==> src/rtl/fft_addr_gen.sv <==
// Radix-2 in-place FFT address generator: issues N/2 butterfly reads per level
// and replays the operand addresses as write addresses after the butterfly latency.
module fft_addr_gen #(
    parameter int FFT_SIZE     = 4096,
    parameter int BFLY_LATENCY = 6,
    localparam int LEVELS      = $clog2(FFT_SIZE),
    localparam int LW          = $clog2(LEVELS),
    localparam int AW          = LEVELS
) (
    input  logic          clk,
    input  logic          reset,
    input  logic          addr_gen_go,
    input  logic [LW-1:0] fft_level,
    output logic          addr_gen_busy,
    output logic          rd_en,
    output logic [AW-1:0] rd_addr_a,
    output logic [AW-1:0] rd_addr_b,
    output logic [AW-2:0] tw_addr,
    output logic          wr_en,
    output logic [AW-1:0] wr_addr_a,
    output logic [AW-1:0] wr_addr_b,
    output logic          fft_data_valid
);

    // state | meaning
    // IDLE  | waiting for addr_gen_go; earlier butterflies may still be draining
    // RUN   | one butterfly read issued per cycle, b = 0 .. N/2-1
    typedef enum logic {
        IDLE = 1'b0,
        RUN  = 1'b1
    } state_t;

    localparam logic [AW-2:0] B_LAST = (AW-1)'(FFT_SIZE / 2 - 1);

    state_t        state_q, state_d;
    logic [AW-2:0] b_q, b_d;
    logic [LW-1:0] lvl_q, lvl_d;

    logic [AW-1:0] b_ext;
    logic [AW-1:0] mask;
    logic [AW-1:0] hi_part;
    logic [AW-1:0] addr_a_raw;
    logic [AW-1:0] addr_b_raw;
    logic [LW-1:0] tw_shift;
    logic [AW-2:0] tw_raw;

    logic [BFLY_LATENCY-1:0] dl_v;
    logic [AW-1:0]           dl_a [BFLY_LATENCY];
    logic [AW-1:0]           dl_b [BFLY_LATENCY];

    always_ff @(posedge clk or negedge reset) begin
        if (!reset) begin
            state_q <= IDLE;
            b_q     <= '0;
            lvl_q   <= '0;
        end else begin
            state_q <= state_d;
            b_q     <= b_d;
            lvl_q   <= lvl_d;
        end
    end

    // A go seen while RUN is dropped; b holds at its last value once the level ends.
    always_comb begin
        state_d = state_q;
        b_d     = b_q;
        lvl_d   = lvl_q;
        case (state_q)
            IDLE: begin
                if (addr_gen_go) begin
                    state_d = RUN;
                    b_d     = '0;
                    lvl_d   = fft_level;
                end
            end
            RUN: begin
                if (b_q == B_LAST) begin
                    state_d = IDLE;
                end else begin
                    b_d = b_q + 1'b1;
                end
            end
            default: state_d = IDLE;
        endcase
    end

    assign addr_gen_busy = (state_q == RUN);
    assign rd_en         = addr_gen_busy;

    // Operand A inserts a zero bit at position L into b; operand B sets that bit.
    always_comb begin
        b_ext      = AW'(b_q);
        mask       = (AW'(1) << lvl_q) - AW'(1);
        hi_part    = (b_ext >> lvl_q) << lvl_q;
        addr_a_raw = (hi_part << 1) | (b_ext & mask);
        addr_b_raw = addr_a_raw + (AW'(1) << lvl_q);
        tw_shift   = LW'(LEVELS - 1) - lvl_q;
        tw_raw     = (b_q & mask[AW-2:0]) << tw_shift;
    end

    // Addresses are parked at zero whenever no read is being issued.
    assign rd_addr_a = rd_en ? addr_a_raw : '0;
    assign rd_addr_b = rd_en ? addr_b_raw : '0;
    assign tw_addr   = rd_en ? tw_raw     : '0;

    always_ff @(posedge clk or negedge reset) begin
        if (!reset) begin
            dl_v <= '0;
            for (int i = 0; i < BFLY_LATENCY; i++) begin
                dl_a[i] <= '0;
                dl_b[i] <= '0;
            end
        end else begin
            dl_v[0] <= rd_en;
            dl_a[0] <= rd_addr_a;
            dl_b[0] <= rd_addr_b;
            for (int i = 1; i < BFLY_LATENCY; i++) begin
                dl_v[i] <= dl_v[i-1];
                dl_a[i] <= dl_a[i-1];
                dl_b[i] <= dl_b[i-1];
            end
        end
    end

    assign wr_en          = dl_v[BFLY_LATENCY-1];
    assign wr_addr_a      = dl_a[BFLY_LATENCY-1];
    assign wr_addr_b      = dl_b[BFLY_LATENCY-1];
    assign fft_data_valid = rd_en | (|dl_v);

endmodule

==> config.mk <==
export PLATFORM = ihp-sg13g2
export DESIGN_NAME = fft_addr_gen
export DESIGN_NICKNAME = d
export VERILOG_FILES = /design/src/rtl/fft_addr_gen.sv
export SDC_FILE = /design/constraint.sdc
export NUM_CORES = 1
export LEC_CHECK = 0
export ABC_CLOCK_PERIOD_IN_PS = 1520
export BUFFER_PORTS_ARGS = -buffer_cell sg13g2_buf_4
export CAP_MARGIN = 20
export CORE_ASPECT_RATIO = 1.25
export CORE_MARGIN = 18
export CORE_UTILIZATION = 57
export CTS_BUF_LIST = sg13g2_buf_8 sg13g2_buf_16
export DETAILED_ROUTE_END_ITERATION = 6
export HOLD_SLACK_MARGIN = 0.08
export PLACE_DENSITY = 0.85
export SYNTH_ARGS = -nofsm -noshare
export SYNTH_HDL_FRONTEND = slang
export SYNTH_SLANG_ARGS = --single-unit
==> constraint.sdc <==
create_clock -name clk -period 1.52 [get_ports clk]
set_clock_uncertainty 0.15 [all_clocks]
set_input_delay 0.304 -clock clk [delete_from_list [all_inputs] [get_ports clk]]
set_output_delay 0.304 -clock clk [all_outputs]
set_load 0.02 [all_outputs]
==> flow_summary_export.csv, run 1 <==
group,metric,value,unit
floorplanning,tapCellCount,0,
grt,grt_pass1_vias,5961,
placement,postPlaceCellArea,12800,um^2
clock_network,tritoncts,"done",
timing,max_slew_headroom_at_the_worst_pin,0.860,
synth,synthDominantAreaCellType,"sg13g2_dfrbpq_1",
hold_path,whs_path_depth,0,
pwr,internal_power,13.6,mW
clock_network,clock_tree.htree_level_count,5,
timing,drv_fanout,1,
floorplanning,core_region_area,19400,um^2
hold_path,hold_path_class,"flop to flop",
floorplanning,initial_core_util,0.580,
worst_setup_path,worstSetupStartpointType,"flop",
final_layout,fillerInstances,314,
worst_setup_path,crit_path_cell_trace,"buf_8 -> nor2_2 -> nand3_1 -> buf_2 -> nand3_1 -> buf_2 -> nand4_1 -> nand4_1 -> buf_4",
pwr,proportion_of_power_drawn_by_flip_flops_and_latches,0.462,
worst_setup_path,worst-setup-path-type,"flop to output pin",
pwr,leakage_power,338,nW
placement,dp_hpwl,14300,um
clock_network,tritoncts_num_sinks,166,
final_layout,final_cell_count_without_fillers,898,
drt,drt_first_pass_iters,5,
outcome,violated_checks,"fanout limit, setup timing",
outcome,status,"complete, but fails checks",
pwr,pwr-share-clk,0.267,
clock_network,tritoncts.num_buffers,49,
worst_setup_path,endpoint_kind,"output pin",
timing,setup_repair_after_global_routing_missed_its_margin,"yes",
timing,finalCritPeriodShare,1.50,
final_layout,ratio_of_cells_with_drive_above_1_in_the_final_layout,0.285,
clock_network,clkTransAtPathRegs,0.03,ns
floorplanning,dieHeight,193,um
grt,gr-usage-all-layers,0.143,
timing,max_freq,437,MHz
pwr,power_switching,4.15,mW
worst_setup_path,critical_path.reg2reg.endpoint,"dl_b[62]",
timing,setup_viol_count_final,53,
worst_setup_path,critical_path.max_stage_delay,0.21,ns
placement,dpl_worst_slack,-0.247,ns
clock_network,cts_root_buf,"sg13g2_buf_8",
final_layout,multi_input_gate_area,2760,um^2
pwr,sw_frac_of_total,0.234,
grt,first_pass_grt_wire_length,47800,um
final_layout,area.growth.synth_to_final,60.9,%
synth,netlist_area,11300,um^2
timing,final_critical_path_setup_slack,-0.767,ns
clock_network,ctsLongestPathBuffers,3,
timing,setup-tns-final,-22.00,ns
pwr,comb_power_share,0.271,
drt,routed_via_density,7.30,
synth,synth_largest_type_area_fraction,0.723,
worst_setup_path,worst_r2r_startpoint,"lvl_q[0]",
timing,transition_time_at_the_pin_with_the_least_slew_margin,0.352,ns
synth,synth_fp_nets,492,
floorplanning,die_area,31200,um^2
floorplanning,row_count,41,
synth,synth.top_cells.by_area,"sg13g2_dfrbpq_1, sg13g2_mux2_1, sg13g2_buf_1, sg13g2_o21ai_1, sg13g2_nand2_1",
grt,gr-total-overflow,0,
run,number_of_violations_of_the_max_capacitance_limit,0,
synth,synth_area_per_inst,23.2,um^2
placement,place.gp.congestion,0.549,
hold_path,hold_path_startpoint,"dl_b[67]",
drt,wl_per_cell,43.4,um
final_layout,n_antenna_cell,0,
synth,yosysSeqAreaShare,0.723,
worst_setup_path,crit_fanout,8,
timing,period_minus_slack,2.29,ns
placement,portBuffers,69,
grt,antenna_violations_before_repair,0,
worst_setup_path,critPathSlowestCell,"sg13g2_dfrbpq_2",
synth,synthFlopType,"sg13g2_dfrbpq_1",
drt,drt_wl_total,39000,um
final_layout,ff_latch_area,8140,um^2
worst_setup_path,timing.critical_path.required,1.07,ns
hold_path,holdPathEnd,"dl_b[55]",
drt,number_of_vias_after_detailed_routing,6559,
floorplanning,ios,70,
placement,placedCellCount,629,
timing,slew_violations,0,
synth,yosys_warnings,1,
drt,ant_nets,0,
synth,count_of_cell_types_in_the_netlist,29,
drt,drc,0,
pwr,power.ir.vdd_worst,23.6,mV
final_layout,nNetsFinal,901,
floorplanning,die_x,162,um
synth,synth-seq-cells,166,
worst_setup_path,worstPathArrival,1.83,ns
grt,grt_max_degree,17,
timing,hold_violations,0,
drt,drc_violation_total_after_the_first_tritonroute_iteration,1021,
worst_setup_path,ff2ff_path_depth,19,
clock_network,worstSkewPairLatency,0.38,ns
worst_setup_path,rrSetupSlack,-0.66,ns
final_layout,post-route-cell-area,18100,um^2
pwr,power.density,982,nW/um^2
synth,synthesis.instances,485,
## power by group through the flow
stage	registers [mW]	clock network [mW]	logic [mW]
5_1_grt	8.29	4.91	4.94
4_1_cts	8.00	4.54	3.93
2_1_floorplan	7.93	0	1.25
3_3_place_gp	8.00	0	2.20
6_report	8.22	4.74	4.81
3_5_place_dp	8.06	0	2.26
## stage by stage
| step | hold slack [ns] | power (mW) | utilization |
|---|---|---|---|
| after global routing | 0.139 | 18.1 | 0.933 |
| after global placement | 0.0338 | 10.2 | 0.660 |
| final | 0.121 | 17.8 | 0.933 |
| after CTS | 0.0905 | 16.5 | 0.897 |
| after floorplan | 0.0336 | 9.17 | - |
| after detailed placement | 0.0342 | 10.3 | 0.660 |
## cell type report
class,instances,area share
Sequential cell,166,0.450
Timing Repair Buffer,413,0.308
Multi-Input combinational cell,249,0.153
Clock buffer,49,0.0831
Inverter,15,0.00521
Clock inverter,6,0.00180
## timing repair
item / 4_1_cts / 5_1_grt
setup buffers: 59 / 43
cloned: 0 / 0
setup endpoints to repair: 38 / 57
gates resized for setup: 85 / 83
pin swaps: 40 / 32
hold buffers: 130 / 0
hold endpoints to repair: 132 / 0
## worst max-delay path by stage
stage | startpoint | to | slack [ns] | cells after the start
after detailed placement | lvl_q[2] | rd_addr_b[9] | -0.25 | 6
after global routing | b_q[2] | rd_addr_b[10] | -0.77 | 7
final | lvl_q[1] | rd_addr_b[10] | -0.77 | 9
after CTS | lvl_q[0] | rd_addr_b[9] | -0.48 | 7
after global placement | lvl_q[1] | rd_addr_a[9] | -0.16 | 7
after floorplan | lvl_q[0] | rd_addr_b[10] | 0.005 | 7
## routing by layer
metal / up-vias / share of wire / wire length [um] / track usage
Metal5: - / 0.010 / 397 / 0.000227
Metal4: 114 / 0.18 / 7120 / 0.0744
Metal3: 724 / 0.32 / 12600 / 0.151
Metal2: 3126 / 0.48 / 18900 / 0.386
Metal1: 2595 / - / - / -
## registers in the layout, indices dropped and copies added (netlist names)
signal         flops
addr_gen_busy      1
b_q               11
wr_addr_b         12
dl_b              60
lvl_q              4
dl_v               6
wr_addr_a         12
dl_a              60
## kinds of logic after synthesis
| group | count (synthesis) | share of synthesized area |
|---|---|---|
| xor gates and xnor gates | 3 | 0.00387 |
| DFF | 166 | 0.723 |
| muxes | 22 | 0.0408 |
| AOI/OAI and AO/OA | 79 | 0.0703 |
| and+or+nand+nor | 145 | 0.112 |
| buffers and inverters | 70 | 0.0501 |
## cells in the mapped netlist, types with 10 or more instances
master,n
sg13g2_a22oi_1,12
sg13g2_inv_1,15
sg13g2_buf_1,42
sg13g2_nand3_1,26
sg13g2_o21ai_1,31
sg13g2_nor2b_1,10
sg13g2_nor2_1,24
sg13g2_dfrbpq_1,166
sg13g2_nand2_1,34
sg13g2_mux2_1,19
sg13g2_a21oi_1,25
sg13g2_and2_1,19
## worst max-delay path: cells and delay by family (launching register included)
family                 cells  cell delay (ns)
buffers and inverters      4             0.49
and+or+nand+nor            5             0.75
DFF                        1             0.21
## cell usage in the layout (no fill, tap or decap)
cell and n:
sg13g2_and2_1 15, sg13g2_and3_1 1, sg13g2_a22oi_1 12, sg13g2_nor4_1 2, sg13g2_xnor2_1 2, sg13g2_xor2_1 1, sg13g2_nor2_1 14, sg13g2_mux2_1 18
sg13g2_nor2_2 11, sg13g2_o21ai_1 31, sg13g2_mux4_1 3, sg13g2_nor4_2 1, sg13g2_a221oi_1 7, sg13g2_dfrbpq_1 161, sg13g2_or2_1 2, sg13g2_mux2_2 1
sg13g2_buf_8 72, sg13g2_and4_2 1, sg13g2_nor2b_2 4, sg13g2_nand2_1 26, sg13g2_buf_1 130, sg13g2_a21oi_1 14, sg13g2_nor3_2 7, sg13g2_dlygate4sd3_1 130
sg13g2_inv_8 1, sg13g2_buf_16 23, sg13g2_nand2_2 8, sg13g2_a21o_1 4, sg13g2_inv_1 20, sg13g2_and2_2 4, sg13g2_nand3_1 26, sg13g2_nor2b_1 6
sg13g2_buf_4 55, sg13g2_nand2b_1 7, sg13g2_and4_1 3, sg13g2_buf_2 52, sg13g2_nand4_1 7, sg13g2_dfrbpq_2 5, sg13g2_a21oi_2 11
Note: power is estimated with default switching activity, not from simulation.
==> run 2, diff against run 1 <==
--- a/config.mk
+++ b/config.mk
@@ -15,6 +15,7 @@
 export DETAILED_ROUTE_END_ITERATION = 6
 export HOLD_SLACK_MARGIN = 0.08
 export PLACE_DENSITY = 0.85
+export RECOVER_POWER = 25
 export SYNTH_ARGS = -nofsm -noshare
 export SYNTH_HDL_FRONTEND = slang
 export SYNTH_SLANG_ARGS = --single-unit
==> flow_summary_export.csv, run 2 (same netlist as run 1, synthesis figures left out) <==
group,metric,value,unit
clock_network,tritoncts,"done",
pwr,design_power_total,17.8,mW
final_layout,n_antenna_cell,0,
floorplanning,row_count,41,
timing,slew_violations,0,
final_layout,reg_top3,"dl_a (60), dl_b (60)",
grt,grt_pass1_vias,5961,
pwr,power.density,983,nW/um^2
worst_setup_path,endpoint_kind,"output pin",
timing,final_critical_path_setup_slack,-0.761,ns
drt,number_of_vias_after_detailed_routing,6476,
final_layout,final_cell_count_without_fillers,898,
drt,drc_violation_total_after_the_first_tritonroute_iteration,1023,
placement,portBuffers,69,
clock_network,ctsLongestPathBuffers,3,
placement,placedCellCount,629,
pwr,power.ir.vdd_worst,23.6,mV
grt,grt_max_degree,17,
drt,drc,0,
timing,setup_repair_after_global_routing_missed_its_margin,"yes",
worst_setup_path,crit_fanout,7,
placement,place.gp.congestion,0.549,
pwr,leakage_power,338,nW
floorplanning,initial_core_util,0.580,
worst_setup_path,worst_r2r_startpoint,"lvl_q[0]",
clock_network,tritoncts.num_buffers,49,
drt,ant_nets,0,
drt,drt_first_pass_iters,5,
outcome,status,"complete, but fails checks",
floorplanning,die_x,162,um
timing,finalCritPeriodShare,1.50,
final_layout,area.growth.synth_to_final,60.8,%
hold_path,hold_path_class,"flop to flop",
timing,period_minus_slack,2.28,ns
hold_path,holdPathEnd,"dl_b[55]",
timing,drv_fanout,1,
outcome,violated_checks,"fanout limit, setup timing",
worst_setup_path,worstSetupStartpointType,"flop",
worst_setup_path,ff2ff_path_depth,19,
timing,hold_violations,0,
grt,gr-usage-all-layers,0.143,
timing,max_slew_headroom_at_the_worst_pin,0.862,
worst_setup_path,worst-setup-path-type,"flop to output pin",
timing,max_freq,438,MHz
final_layout,nNetsFinal,901,
worst_setup_path,timing.critical_path.required,1.07,ns
clock_network,tritoncts_num_sinks,166,
clock_network,cts_root_buf,"sg13g2_buf_8",
run,number_of_violations_of_the_max_capacitance_limit,0,
drt,routed_via_density,7.21,
clock_network,worstSkewPairLatency,0.37,ns
final_layout,layout.cells.most_common,"sg13g2_dfrbpq_1",
grt,first_pass_grt_wire_length,47800,um
floorplanning,die_area,31200,um^2
final_layout,leading_cell_types_in_the_layout_fill_and_taps_excluded,"sg13g2_dfrbpq_1, sg13g2_buf_1, sg13g2_dlygate4sd3_1, sg13g2_buf_8, sg13g2_buf_4",
grt,gr-total-overflow,0,
worst_setup_path,worstPathArrival,1.83,ns
grt,antenna_violations_before_repair,0,
floorplanning,core_region_area,19400,um^2
worst_setup_path,critical_path.reg2reg.endpoint,"dl_b[62]",
drt,drt_wl_total,39000,um
clock_network,clkTransAtPathRegs,0.03,ns
timing,transition_time_at_the_pin_with_the_least_slew_margin,0.347,ns
final_layout,ratio_of_cells_with_drive_above_1_in_the_final_layout,0.282,
floorplanning,ios,70,
drt,wl_per_cell,43.4,um
placement,dp_hpwl,14300,um
timing,setup_viol_count_final,57,
floorplanning,tapCellCount,0,
hold_path,whs_path_depth,0,
worst_setup_path,rrSetupSlack,-0.65,ns
floorplanning,dieHeight,193,um
hold_path,hold_path_startpoint,"dl_b[67]",
clock_network,clock_tree.htree_level_count,5,
==> run 2: layout make-up <==
| class | instances | area (um^2) |
|---|---|---|
| clock buffer | 49 | 1500 |
| clock inverter | 6 | 32.7 |
| fill | 317 | 1320 |
| inverter | 15 | 94.3 |
| multi-input combinational | 249 | 2760 |
| sequential | 166 | 8140 |
| timing repair buffer | 413 | 5560 |
==> run 2: per-stage QoR <==
stage | util | hold slack [ns] | instance area [um^2] | worst slack [ns] | TNS, ns
6_report | 0.932 | 0.126 | 18100 | -0.761 | -21.95
5_1_grt | 0.932 | 0.139 | 18100 | -0.773 | -23.48
4_1_cts | 0.897 | 0.0905 | 17400 | -0.476 | -13.09
3_5_place_dp | 0.660 | 0.0342 | 12800 | -0.247 | -3.18
3_3_place_gp | 0.660 | 0.0338 | 12800 | -0.163 | -1.51
2_1_floorplan | - | 0.0336 | 11300 | 0.00527 | 0
==> run 2: timing repair <==
item / CTS / global route
setup buffers: 59 / 43
endpoints found under the setup margin: 38 / 57
endpoints found under the hold margin: 132 / 0
resized for setup: 85 / 83
hold buffers: 130 / 0
pin swaps: 40 / 32
==> run 2: worst max path at each step <==
| stage | slack [ns] | depth (start not counted) | end | startpoint |
|---|---|---|---|---|
| final | -0.76 | 7 | rd_addr_b[10] | b_q[2] |
| after detailed placement | -0.25 | 6 | rd_addr_b[9] | lvl_q[2] |
| after global routing | -0.77 | 7 | rd_addr_b[10] | b_q[2] |
| after global placement | -0.16 | 7 | rd_addr_a[9] | lvl_q[1] |
| after floorplan | 0.005 | 7 | rd_addr_b[10] | lvl_q[0] |
| after CTS | -0.48 | 7 | rd_addr_b[9] | lvl_q[0] |
==> run 2: critical path, cell delays in order (launching register included) <==
cell and delay, ns:
sg13g2_dfrbpq_1 0.30, sg13g2_mux2_1 0.23, sg13g2_nand2_2 0.06, sg13g2_buf_1 0.11, sg13g2_a21oi_2 0.11, sg13g2_o21ai_1 0.21
sg13g2_nand4_1 0.27, sg13g2_buf_4 0.16
==> run 2: report_power, final <==
group,total (mW),internal [mW],switching (mW)
sequential,8.23,7.76,0.465
combinational,4.81,2.72,2.09
clock,4.75,3.14,1.61
total,17.8,13.6,4.17
==> run 2: layer usage <==
| layer | part of all wire | GRT usage | wire, um | vias to the layer above |
|---|---|---|---|---|
| Metal4 | 0.19 | 0.0744 | 7270 | 62 |
| Metal5 | 0.0060 | 0.000227 | 234 | - |
| Metal1 | - | - | - | 2594 |
| Metal3 | 0.33 | 0.151 | 12700 | 707 |
| Metal2 | 0.48 | 0.386 | 18800 | 3113 |
==> run 3, diff against run 2 <==
--- a/config.mk
+++ b/config.mk
@@ -14,8 +14,9 @@
 export CTS_BUF_LIST = sg13g2_buf_8 sg13g2_buf_16
 export DETAILED_ROUTE_END_ITERATION = 6
 export HOLD_SLACK_MARGIN = 0.08
-export PLACE_DENSITY = 0.85
+export PLACE_DENSITY = 0.9
 export RECOVER_POWER = 25
+export SETUP_SLACK_MARGIN = 0.05
 export SYNTH_ARGS = -nofsm -noshare
 export SYNTH_HDL_FRONTEND = slang
 export SYNTH_SLANG_ARGS = --single-unit
==> flow_summary_export.csv, run 3 (same netlist as run 1, synthesis figures left out) <==
group,metric,value,unit
outcome,status,"complete, but fails checks",
outcome,violated_checks,"fanout limit, setup timing",
placement,dp_hpwl,15000,um
final_layout,fillerInstances,358,
clock_network,worstSkewPairLatency,0.38,ns
timing,finalCritPeriodShare,1.62,
clock_network,clkTransAtPathRegs,0.03,ns
timing,drv_fanout,1,
worst_setup_path,critical_path.max_stage_delay,0.28,ns
worst_setup_path,critPathSlowestCell,"sg13g2_a221oi_1",
final_layout,leading_cell_types_in_the_layout_fill_and_taps_excluded,"sg13g2_dfrbpq_1, sg13g2_buf_1, sg13g2_dlygate4sd3_1, sg13g2_buf_8, sg13g2_buf_4",
worst_setup_path,crit_fanout,4,
final_layout,reg_top3,"dl_a (60), dl_b (60)",
drt,drc_violation_total_after_the_first_tritonroute_iteration,810,
timing,hold_violations,0,
placement,dpl_worst_slack,-0.212,ns
clock_network,tritoncts.num_buffers,49,
drt,drt_wl_total,35500,um
pwr,power.density,984,nW/um^2
drt,number_of_vias_after_detailed_routing,6243,
worst_setup_path,crit_path_cell_trace,"mux2_1 -> a221oi_1 -> nand3_1 -> buf_1 -> buf_1 -> nand4_1 -> buf_2 -> nand3_1 -> buf_4",
grt,gr-total-overflow,0,
timing,transition_time_at_the_pin_with_the_least_slew_margin,0.292,ns
worst_setup_path,endpoint_kind,"output pin",
timing,slew_violations,0,
clock_network,tritoncts_num_sinks,166,
grt,gr-usage-all-layers,0.129,
clock_network,ctsLongestPathBuffers,3,
timing,period_minus_slack,2.47,ns
drt,dr_wl_metal4,6410,um
drt,drc,0,
final_layout,ratio_of_cells_with_drive_above_1_in_the_final_layout,0.257,
grt,grt_pass1_vias,5677,
final_layout,multi_input_gate_area,2710,um^2
timing,max_slew_headroom_at_the_worst_pin,0.883,
drt,routed_via_density,7.13,
timing,setup_repair_after_global_routing_missed_its_margin,"yes",
grt,first_pass_grt_wire_length,44000,um
placement,portBuffers,69,
clock_network,tritoncts,"done",
floorplanning,ios,70,
clock_network,clock_tree.htree_level_count,5,
final_layout,area.growth.synth_to_final,56.8,%
timing,setup_viol_count_final,52,
run,number_of_violations_of_the_max_capacitance_limit,0,
worst_setup_path,worstPathArrival,2.02,ns
worst_setup_path,worst-setup-path-type,"flop to output pin",
drt,wirelength_metal2,17400,um
pwr,power.ir.vdd_worst,21.5,mV
floorplanning,initial_core_util,0.580,
final_layout,nNetsFinal,879,
grt,antenna_violations_before_repair,0,
final_layout,final_cell_count_without_fillers,876,
placement,place.gp.congestion,0.563,
drt,wl_per_cell,40.5,um
hold_path,hold_path_class,"flop to flop",
floorplanning,core_region_area,19400,um^2
worst_setup_path,timing.critical_path.required,1.07,ns
floorplanning,dieHeight,193,um
drt,drt_first_pass_iters,6,
pwr,leakage_power,353,nW
floorplanning,tapCellCount,0,
final_layout,ff_latch_area,8140,um^2
timing,final_critical_path_setup_slack,-0.949,ns
final_layout,n_antenna_cell,0,
floorplanning,row_count,41,
placement,placedCellCount,637,
clock_network,cts_root_buf,"sg13g2_buf_8",
drt,ant_nets,0,
drt,route.metal3.wl,11500,um
timing,max_freq,405,MHz
grt,grt_max_degree,17,
floorplanning,die_area,31200,um^2
worst_setup_path,worstSetupStartpointType,"flop",
floorplanning,die_x,162,um
final_layout,layout.cells.most_common,"sg13g2_dfrbpq_1",
-- run 3: power breakdown --
part           switching, mW  internal, mW  total, mW
Clock                   1.60          3.13       4.74
Sequential             0.374          7.76       8.14
Combinational           1.94          2.56       4.49
-- run 3: per-stage QoR --
stage               hold WS [ns]  power [mW]  instance area [um^2]  setup TNS [ns]  utilization
floorplan                 0.0336        9.18                 11300               0            -
CTS                        0.138        16.4                 17200          -14.00        0.883
global placement          0.0338        10.2                 12800           -1.96        0.662
finish                     0.243        17.4                 17600          -23.64        0.909
detailed placement        0.0342        10.3                 12800           -3.22        0.662
global route               0.254        17.8                 17600          -24.18        0.909
-- run 3: area by class of cell --
class	instances	share of cell area
Clock inverter	6	0.00185
Inverter	15	0.00576
Timing Repair Buffer	391	0.292
Clock buffer	49	0.0852
Sequential cell	166	0.461
Multi-Input combinational cell	249	0.153
-- run 3: critical path, delay by kind of cell (launching register included) --
| kind | cells | cell delay, ns |
|---|---|---|
| buf+inv | 4 | 0.50 |
| mux | 1 | 0.20 |
| flops | 1 | 0.22 |
| simple gates | 3 | 0.44 |
| compound gates | 1 | 0.28 |
-- run 3: worst paths after layout --
kind | startpoint | endpoint | slack, ns | cells after the start
max in group asynchronous | reset | b_q[7] | 0.46 | 3
worst min-delay path | addr_gen_busy | dl_v[0] | 0.24 | 1
min in group asynchronous | reset | dl_a[59] | 0.34 | 2
worst min register to register | addr_gen_busy | dl_v[0] | 0.24 | 1
worst max-delay path | lvl_q[1] | rd_addr_b[4] | -0.95 | 9
worst max register to register | lvl_q[1] | dl_b[64] | -0.38 | 9
-- run 3: routing by layer --
layer   track usage  vias up  part of all wire
Metal1            -     2554                 -
Metal2        0.362     2907              0.49
Metal3        0.143      710              0.32
Metal4       0.0431       72              0.18
Metal5            0        -            0.0054
-- run 3: repair_timing --
action                                 4_1_cts  5_1_grt
setup buffers                               37       29
setup endpoints to repair                   42       63
hold buffers                               130        0
endpoints found under the hold margin      132        0
resized for setup                           75       63
pin swaps                                   26       34
